$ cat src/rtl/branch_pkg.sv
// Shared types and constants for the branch mispredict flush controller.
package branch_pkg;

  typedef enum logic [1:0] {
    StIdle     = 2'd0,
    StFlush    = 2'd1,
    StRedirect = 2'd2
  } state_e;

  // Wide enough for the largest legal FlushCycles-1 (14).
  localparam int unsigned FlushCntWidth = 4;

  function automatic logic is_mispredict(input logic valid, input logic pred, input logic act);
    return valid && (pred != act);
  endfunction

endpackage

$ cat src/rtl/sat_counter.sv
// Up-counter that sticks at its all-ones value instead of wrapping.
module sat_counter #(
  parameter int unsigned Width = 16
) (
  input  logic             clk,
  input  logic             rstn,
  input  logic             inc,
  output logic [Width-1:0] count
);

  logic [Width-1:0] count_q;

  always_ff @(posedge clk) begin
    if (!rstn) begin
      count_q <= '0;
    end else if (inc && (count_q != {Width{1'b1}})) begin
      count_q <= count_q + Width'(1);
    end
  end

  assign count = count_q;

endmodule

$ cat src/rtl/branch_flush_ctrl.sv
// Mispredict recovery: holds flush for FlushCycles, then offers the corrected PC to fetch.
module branch_flush_ctrl
  import branch_pkg::*;
#(
  parameter int unsigned WordSize    = 32,
  parameter int unsigned FlushCycles = 2,
  parameter int unsigned CntWidth    = 16
) (
  input  logic                clk,
  input  logic                rstn,
  input  logic                resolve_valid,
  input  logic                pred_taken,
  input  logic                act_taken,
  input  logic [WordSize-1:0] npc_corr,
  input  logic                redirect_ready,
  output logic                flush,
  output logic                stall_fetch,
  output logic                redirect_valid,
  output logic [WordSize-1:0] redirect_pc,
  output logic                busy,
  output logic [CntWidth-1:0] branch_cnt,
  output logic [CntWidth-1:0] mispred_cnt
);

  localparam logic [FlushCntWidth-1:0] FlushLoad = FlushCntWidth'(FlushCycles - 1);

  state_e                   state_q;
  logic [FlushCntWidth-1:0] flush_cnt_q;
  logic                     accept;
  logic                     accept_mispred;

  // Resolves outside IDLE belong to squashed instructions.
  assign accept         = (state_q == StIdle) && resolve_valid;
  assign accept_mispred = (state_q == StIdle) &&
                          is_mispredict(resolve_valid, pred_taken, act_taken);

  // Outputs are registered alongside the state so no input reaches an output combinationally.
  always_ff @(posedge clk) begin
    if (!rstn) begin
      state_q        <= StIdle;
      flush_cnt_q    <= '0;
      redirect_pc    <= '0;
      flush          <= 1'b0;
      stall_fetch    <= 1'b0;
      redirect_valid <= 1'b0;
      busy           <= 1'b0;
    end else begin
      unique case (state_q)
        StIdle: begin
          if (accept_mispred) begin
            state_q     <= StFlush;
            flush_cnt_q <= FlushLoad;
            redirect_pc <= npc_corr;
            flush       <= 1'b1;
            stall_fetch <= 1'b1;
            busy        <= 1'b1;
          end
        end
        StFlush: begin
          if (flush_cnt_q == '0) begin
            state_q        <= StRedirect;
            flush          <= 1'b0;
            redirect_valid <= 1'b1;
          end else begin
            flush_cnt_q <= flush_cnt_q - FlushCntWidth'(1);
          end
        end
        StRedirect: begin
          if (redirect_ready) begin
            state_q        <= StIdle;
            redirect_valid <= 1'b0;
            stall_fetch    <= 1'b0;
            busy           <= 1'b0;
          end
        end
        default: begin
          state_q        <= StIdle;
          flush          <= 1'b0;
          stall_fetch    <= 1'b0;
          redirect_valid <= 1'b0;
          busy           <= 1'b0;
        end
      endcase
    end
  end

  sat_counter #(
    .Width (CntWidth)
  ) u_branch_cnt (
    .clk   (clk),
    .rstn  (rstn),
    .inc   (accept),
    .count (branch_cnt)
  );

  sat_counter #(
    .Width (CntWidth)
  ) u_mispred_cnt (
    .clk   (clk),
    .rstn  (rstn),
    .inc   (accept_mispred),
    .count (mispred_cnt)
  );

endmodule

$ cat config.mk
export PLATFORM = ihp-sg13g2
export DESIGN_NAME = branch_flush_ctrl
export DESIGN_NICKNAME = d
export VERILOG_FILES = /design/src/rtl/branch_pkg.sv /design/src/rtl/sat_counter.sv /design/src/rtl/branch_flush_ctrl.sv
export SDC_FILE = /design/constraint.sdc
export NUM_CORES = 1
export LEC_CHECK = 0
export ABC_AREA = 1
export BUFFER_PORTS_ARGS = -buffer_cell sg13g2_buf_2
export CAP_MARGIN = 20
export CORE_UTILIZATION = 45
export DETAILED_ROUTE_END_ITERATION = 10
export GPL_TIMING_DRIVEN = 0
export PLACE_DENSITY = 0.71
export SETUP_SLACK_MARGIN = 0.05
export SYNTH_ARGS = -nofsm -noshare
export SYNTH_HDL_FRONTEND = slang
export SYNTH_SLANG_ARGS = --single-unit
export TNS_END_PERCENT = 30
$ cat constraint.sdc
create_clock -name clk -period 4.3 [get_ports clk]
set_input_delay 0.215 -clock clk [delete_from_list [all_inputs] [get_ports clk]]
set_output_delay 0.215 -clock clk [all_outputs]
set_load 0.05 [all_outputs]
Word level (Yosys, flattened, before mapping)
Cells that the tools add are included.
{"block": "word_totals", "inputBits": 38, "register_bits": 73, "wordCells": 51, "output_inout_bits": 68}
{"block": "op_classes", "addsub": 3, "bitwise_logic": 3, "eq_ne": 9, "reduce_logical": 14, "muxes": 14}
{"operator": "adder 16 x 1 -> 16 bit (second input constant)", "n": 2}
{"operator": "!= test 16 bit (second input constant)", "n": 2}
{"operator": "AND reduction 3 bit", "n": 5}
{"operator": "case mux 1 bit (3 select lines)", "n": 3}
{"operator": "2-to-1 mux 4 bit", "n": 2}
{"operator": "case mux 4 bit (2 select lines)", "n": 1}
{"operator": "2-to-1 mux 2 bit", "n": 3}
{"operator": "!= test 2 bit (second input constant)", "n": 3}
{"operator": "case mux 2 bit (3 select lines)", "n": 1}
{"operator": "logical AND 1 bit", "n": 5}
{"operator": "logical NOT 4 bit", "n": 1}
{"operator": "2-to-1 mux 1 bit", "n": 4}
{"operator": "subtractor 4 x 1 -> 4 bit (second input constant)", "n": 1}
{"operator": "NOT 1 bit", "n": 3}
{"operator": "== test 2 x 1 -> 1 bit (second input constant)", "n": 1}
{"operator": "== test 2 bit (second input constant)", "n": 1}
{"operator": "logical NOT 2 bit", "n": 1}
{"operator": "!= test 2 x 1 -> 1 bit (second input constant)", "n": 1}
{"operator": "AND reduction 2 bit", "n": 1}
{"operator": "nonzero test 2 bit", "n": 1}
{"operator": "!= test 1 bit", "n": 1}

Depth between registers and ports, before layout
Gate-level depths: netlist of the first run.
{"block": "depth", "ltp_word": 5, "ltp_mapped": 13, "ltp_nobuf": 13}

Modules after synthesis
A second synthesis of the first run with hierarchy kept.
{"block": "unflattened", "cells_unflattened": 434, "area_unflattened_um2": 6902.0}
{"mod": "branch_flush_ctrl", "cells_each": 200, "instances": 1, "seq_area_each_um2": 2008.5, "area_each_um2": 3567.1}
{"mod": "sat_counter", "cells_each": 117, "instances": 2, "seq_area_each_um2": 783.8, "area_each_um2": 1667.4}

Worst setup path before layout of the first run
No wires, ideal clock.
{"block": "synth_path", "kind": "reg-to-reg", "from": "register u_mispred_cnt.count_q[1] (netlist: u_mispred_cnt.count[1])", "to": "register u_mispred_cnt.count_q[7] (netlist: u_mispred_cnt.count[7])", "synth_period_minus_slack_ps": 1781, "arrival_ps": 1660, "path_buffers": 1, "path_slack_ps": 2519, "setup_ps": 121, "stages_incl_launch_ff": 13, "required_ps": 4179, "path_cell_list": "dfrbpq_1 > nand2_2 > nor2_2 > nand4_1 > nor2b_2 > nand4_1 > nor3_2 > nand4_1 > nand2_2 > inv_4 > buf_16 > a21oi_1 > nor2_1"}
{"block": "synth_via", "elab_chain_cells": 2, "elab_cells_between_ends": 3, "cone_classes": "1 x add/sub; 1 x eq/ne; 1 x reduce/logical"}
{"item": "start, declared", "line_no": "sat_counter.sv:11", "source": "logic [Width-1:0] count_q;"}
{"item": "start signal, assigned", "line_no": "sat_counter.sv:17", "source": "count_q <= count_q + Width'(1);"}
{"item": "branches (longest 2 deep; another with adder 16 x 1 -> 16 bit)"}
Several ways; the timed one is not identified.
A chain may end at the register's enable or synchronous reset.

Final worst setup path of the first run
{"block": "layout_path", "from": "register u_mispred_cnt.count_q[0] (netlist: u_mispred_cnt.count[0])", "to": "register u_mispred_cnt.count_q[1] (netlist: u_mispred_cnt.count[1])"}
Same word-level chain as after synthesis.

==> results of run 1 <==
[cells in the final DEF, fill, tap and decap left out, types with 17 or more instances in the layout]
cell type	n
a21oi_1	55
buf_1	35
buf_2	106
buf_8	17
dfrbpq_1	73
inv_1	62
nand2_1	31
nand3_1	19
nor2_1	31
o21ai_1	40
tiehi	73
[worst max-delay path by stage]
stage,startpoint,to,slack [ns],depth (start not counted)
final,u_mispred_cnt.count[0],u_mispred_cnt.count[1],2.20,12
after CTS,u_mispred_cnt.count[0],u_mispred_cnt.count[1],2.19,12
after global placement,u_mispred_cnt.count[0],u_mispred_cnt.count[9],2.48,11
after floorplan,u_mispred_cnt.count[1],u_mispred_cnt.count[7],2.52,12
after global routing,u_mispred_cnt.count[0],u_mispred_cnt.count[1],1.93,12
after detailed placement,u_mispred_cnt.count[0],u_mispred_cnt.count[1],2.20,12
[state kept, by name, indices dropped and copies added (netlist names)]
register	count
flush_cnt_q	4
redirect_valid	1
u_branch_cnt.count	16
redirect_pc	32
flush	1
busy	1
u_mispred_cnt.count	16
state_q	2
[routing by layer]
metal	vias up	part of all wire, %	track usage [%]
Metal1	1733	-	-
Metal2	1402	56	20.1
Metal3	52	43	12.0
Metal4	0	1.7	0
Metal5	-	0	0
[cells by family (layout without fill, tap and decap cells)]
logic type	Yosys count	in the layout	synth area share (%)
flip-flops	73	73	54.7
buffers and inverters	78	226	8.22
AND/OR/NAND/NOR	135	135	19.2
other	1	73	0.111
AO/OA/AOI/OAI	102	102	14.7
XOR/XNOR	14	14	3.11
[synthesized netlist by cell type (2+ instances only)]
master | number | area (µm²)
a21oi_1 | 55 | 499
nand2b_1 | 4 | 36.3
nand2_2 | 7 | 76.2
nor2_2 | 12 | 131
xor2_1 | 3 | 43.5
inv_4 | 2 | 21.8
a21oi_2 | 4 | 58.1
buf_1 | 16 | 116
nor3_2 | 12 | 196
o21ai_1 | 40 | 363
nor2b_1 | 4 | 36.3
inv_1 | 55 | 299
xnor2_1 | 11 | 160
nor2b_2 | 2 | 25.4
nor2_1 | 31 | 225
nand3_1 | 19 | 172
dfrbpq_1 | 73 | 3580
nand2_1 | 31 | 225
nor3_1 | 5 | 45.4
nand4_1 | 5 | 54.4
[stage by stage]
step / setup WS, ns / power [mW]
6_report: 2.20 / 1.70
2_1_floorplan: 2.52 / 1.15
3_5_place_dp: 2.20 / 1.23
5_1_grt: 1.93 / 1.76
4_1_cts: 2.19 / 1.71
3_3_place_gp: 2.48 / 1.22
[area by class of cell]
class | count | area share, %
buffer | 20 | 2.43
clock buffer | 17 | 4.57
clock inverter | 7 | 0.444
inverter | 58 | 3.83
multi-input combinational | 251 | 28.2
sequential | 73 | 41.7
tie | 73 | 6.17
timing repair buffer | 124 | 12.7
[report_power, final]
| part | switching, mW | internal, mW |
|---|---|---|
| combinational | 0.154 | 0.0699 |
| sequential | 0.0199 | 0.975 |
| clock | 0.191 | 0.285 |
[critical path, delay by kind of cell, from the launching register on]
family,cells,cell delay [ns]
AOI/OAI and AO/OA,1,0.09
buffers and inverters,2,0.32
DFF,1,0.22
and+or+nand+nor,9,1.34
==> metrics.txt, run 1 <==
Primary FF master, synth dfrbpq_1; CTS Buffer Depth 2; 1st-pass router iterations 4; violated checks fanout limit; GRT Total Usage 7.79%; Max Clk Rate 0.476 GHz; Crit Path Max Fanout 8; clk sinks 73; max-fanout violation count 1; chip width 156 µm; Resize count post-CTS 0; critical path class flop to flop; Setup crit end kind flop; DR iter-0 viols 127; Max-Cap Viols 0; area of the multi-input gates 2420 µm²; largest net degree at the start of global routing 17; gate count after technology mapping 403; status complete, but fails checks; GP Congestion 0.468; Slew Limit Fails 0; Final ANT Viol Nets 0; initial antenna violation count 0; Initial Util 46.5%; largest stage delay on the critical path 0.27 ns; Die H 156 µm; share of layout cells above drive strength 1 26.8%; hold path endpoint redirect_pc[7]; IO Port Bufs 105; Core Box Area 14100 µm²; number of global-route vias before repair 3233; total die area 24200 µm²; Worst Path Arrival 2.30 ns; worst min-delay path category input pin to flop; Final Non-Filler Cells 623; synth unique cells 32; most used cell, CP nand4_1; CTS root buf buf_4; Worst Skew 0.00386 ns; worst hold start npc_corr[7]; GR Overflow Total 0; Metal4 wire length 232 µm; Mapped Area 6540 µm²; power density over cell area 198 nW/µm²; Metal2 wire length 7610 µm; Peak supply drop 4.27 mV; # setup viols final 0; Via density 5.12; placed cells 599; via count 3187; RSZ-0062 raised after global routing no; Num CTS Buffers 17; final hold viol count 0; worst r2r path cells 12; TNS Setup 0 ns; Hold Path Cell Cnt 3; Slew HR 89.2%; Final Core Density 61.0%; final cycle utilization of the critical path 48.8%; IO Pins 106; Setup Buffers After CTS 0; DRT Wirelength 13700 µm; ant diodes 0; R2R Path End u_mispred_cnt.count[1]; Leak Pwr 381 nW; Final min period 2.10 ns; Synth-to-Final Area Change 31.3%; Hold-fix buffers, CTS 0; worst r2r src u_mispred_cnt.count[0]; # DRC 0; Startpoint Class flop; Avg Cell Area, Syn 16.2 µm²; fin nets 656; FF+latch count, synth 73; hold slack 0.0833 ns; post-route cell area 8580 µm²; synth warn 1; clock latency at the later pin of the worst-skew pair 0.33 ns; dpl hpwl 10900 µm; worst-path cell chain nand2_2, nor2_2, nand4_1, nor2b_2, nand4_1, nor3_2, nand4_1, nand2_2, buf_8, buf_1, a21oi_1, nor3_2; first-pass GRT wire length 21300 µm; Fillers 775; cell row count 31; num tapcells 0; Least-Margin Pin Slew 0.271 ns; CTS H-tree lvls 4; Worst-path clk slew 0.03 ns; WL Metal3 5870 µm; critical path's slowest cell nand4_1; placed inst area 8150 µm²; Storage cell area 3580 µm²; Worst Path Required 4.50 ns; wire per inst 22.0 µm; CTS tree built; Seq/Total Area, Yosys 54.7%; flop2flop setup slack 2.20 ns
No activity file was read; power rests on OpenSTA's default activity.
==> run 2, diff against run 1 <==
PLACE_DENSITY = 0.73   (was 0.71)
clock period = 1.9 ns   (was 4.3 ns; I/O delays follow)
==> run 2 against run 1 <==
The run still ends with fanout limit unresolved. Die area did not move. Utilization rose by 6.6 points. Cell area rose by 11%. Clock-buffer cell count did not move. Largest power group unchanged. Critical path type unchanged.
==> metrics.txt, run 2 (same netlist as run 1, synthesis figures left out) <==
Seq pwr share 58.0%; most frequent cells in the layout buf_2, buf_1, tiehi; IO Pins 106; final hold viol count 0; Final min period 1.80 ns; Switching Share 21.3%; final cycle utilization of the critical path 94.6%; Slew Limit Fails 0; 1st-pass router iterations 4; # setup viols final 0; chip width 156 µm; largest net degree at the start of global routing 17; R2R Path End u_branch_cnt.count[7]; Final ANT Viol Nets 0; wire per inst 21.6 µm; Die H 156 µm; ant diodes 0; Setup crit end kind flop; cell row count 31; Most flops, register redirect_pc; dpl hpwl 10800 µm; GP Congestion 0.472; Leak Pwr 348 nW; max-fanout violation count 1; num tapcells 0; clock latency at the later pin of the worst-skew pair 0.33 ns; share of layout cells above drive strength 1 25.9%; Initial Util 46.5%; Via density 5.01; IO Port Bufs 105; Hold Path Cell Cnt 4; DRT Wirelength 15200 µm; Fillers 691; worst min-delay path category input pin to flop; Metal2 wire length 8640 µm; critical path class flop to flop; Core Box Area 14100 µm²; via count 3519; Crit Path Max Fanout 3; GRT Total Usage 8.35%; most common cell after layout, fill and taps aside buf_2; CTS root buf buf_4; clock share of power 27.4%; crit-path leading delay family buffers and inverters; power density over cell area 409 nW/µm²; worst-path cell chain inv_2, nor3_2, buf_1, buf_1, buf_1, buf_1, buf_1, buf_1, buf_1, buf_1, buf_1, buf_1, buf_1, buf_1, nand2_1, nor3_2, nand3_1, a21oi_1; Max Clk Rate 0.556 GHz; CP Depth 18; largest stage delay on the critical path 0.20 ns; RSZ-0062 raised after global routing yes; violated checks fanout limit; max FFs per register 32; Storage cell area 3590 µm²; Final Non-Filler Cells 703; GR Overflow Total 0; area of the multi-input gates 2430 µm²; status complete, but fails checks; hold slack 0.0180 ns; CTS tree built; Worst Skew 0.00527 ns; number of global-route vias before repair 3427; Worst-path clk slew 0.03 ns; most used cell, CP buf_1; Max-Cap Viols 0; Internal Power 3.06 mW; clk sinks 73; Metal4 wire length 498 µm; Peak supply drop 5.43 mV; Least-Margin Pin Slew 0.267 ns; Startpoint Class flop; Comb pwr share 14.6%; switching power total 0.829 mW; critical path's slowest cell dfrbpq_2; worst r2r path cells 18; initial antenna violation count 0; fin nets 736; # DRC 0; worst r2r src u_branch_cnt.count[2]; placed cells 599; Setup crit end u_branch_cnt.count[7]; WL Metal3 6040 µm; Worst Path Arrival 2.01 ns; flop2flop setup slack 0.10 ns; total die area 24200 µm²; Num CTS Buffers 17; Worst Path Required 2.11 ns; first-pass GRT wire length 22900 µm; CTS Buffer Depth 2; worst path bufs/invs 13; total power 3.89 mW; DR iter-0 viols 194; Slew HR 89.3%; CTS H-tree lvls 4; Synth-to-Final Area Change 45.5%; critical path startpoint u_branch_cnt.count[2]
## run 2: area by class of cell
type                       instances  share of cell area, %
sequential                        73                   37.7
multi-input combinational        251                   25.6
timing repair buffer             204                   20.9
tie                               73                   5.57
clock buffer                      17                   4.12
inverter                          58                   3.49
buffer                            20                   2.19
clock inverter                     7                  0.401
## run 2: what timing repair did
item | 4_1_cts | 5_1_grt
hold endpoints to repair | 32 | 0
endpoints found under the setup margin | 26 | 30
pin swaps | 4 | 13
gates resized for setup | 4 | 15
hold buffers | 32 | 0
setup buffers | 5 | 43
## run 2: worst min-delay path by stage
stage	startpoint	endpoint	slack [ns]
final	rstn	redirect_pc[31]	0.02
after global routing	redirect_ready	state_q[1]	0.0003
after CTS	rstn	redirect_pc[31]	0.008
after detailed placement	flush_cnt_q[3]	flush_cnt_q[3]	0.28
after global placement	flush_cnt_q[3]	flush_cnt_q[3]	0.27
after floorplan	npc_corr[0]	redirect_pc[0]	0.24
## run 2: tightest hold or removal path: stages
cell     delay [ns]
buf_2          0.06
buf_1          0.09
o21ai_1        0.04
a21oi_1        0.03
## run 2: stage by stage
step | setup TNS [ns] | cell area [µm²] | worst slack, ns | utilization (%)
CTS | 0 | 9150 | 0.0292 | 65.0
global placement | 0 | 8010 | 0.0783 | 57.0
detailed placement | -3.18 | 8150 | -0.208 | 58.0
floorplan | 0 | 7060 | 0.119 | -
finish | 0 | 9510 | 0.102 | 67.6
global route | -0.0170 | 9510 | -0.0116 | 67.6
## run 2: per-layer routing
layer | vias to the layer above | global-route usage (%) | part of all wire [%]
Metal2 | 1535 | 22.2 | 57
Metal1 | 1894 | - | -
Metal3 | 88 | 12.3 | 40
Metal5 | - | 0 | 0.099
Metal4 | 2 | 0 | 3.3
## run 2: power by group through the flow
| stage | combinational, mW | clock [mW] | sequential, mW |
|---|---|---|---|
| 3_5_place_dp | 0.509 | 0 | 2.27 |
| 2_1_floorplan | 0.191 | 0 | 2.42 |
| 4_1_cts | 0.552 | 1.09 | 2.25 |
| 6_report | 0.568 | 1.06 | 2.25 |
| 5_1_grt | 0.613 | 1.16 | 2.26 |
| 3_3_place_gp | 0.490 | 0 | 2.27 |
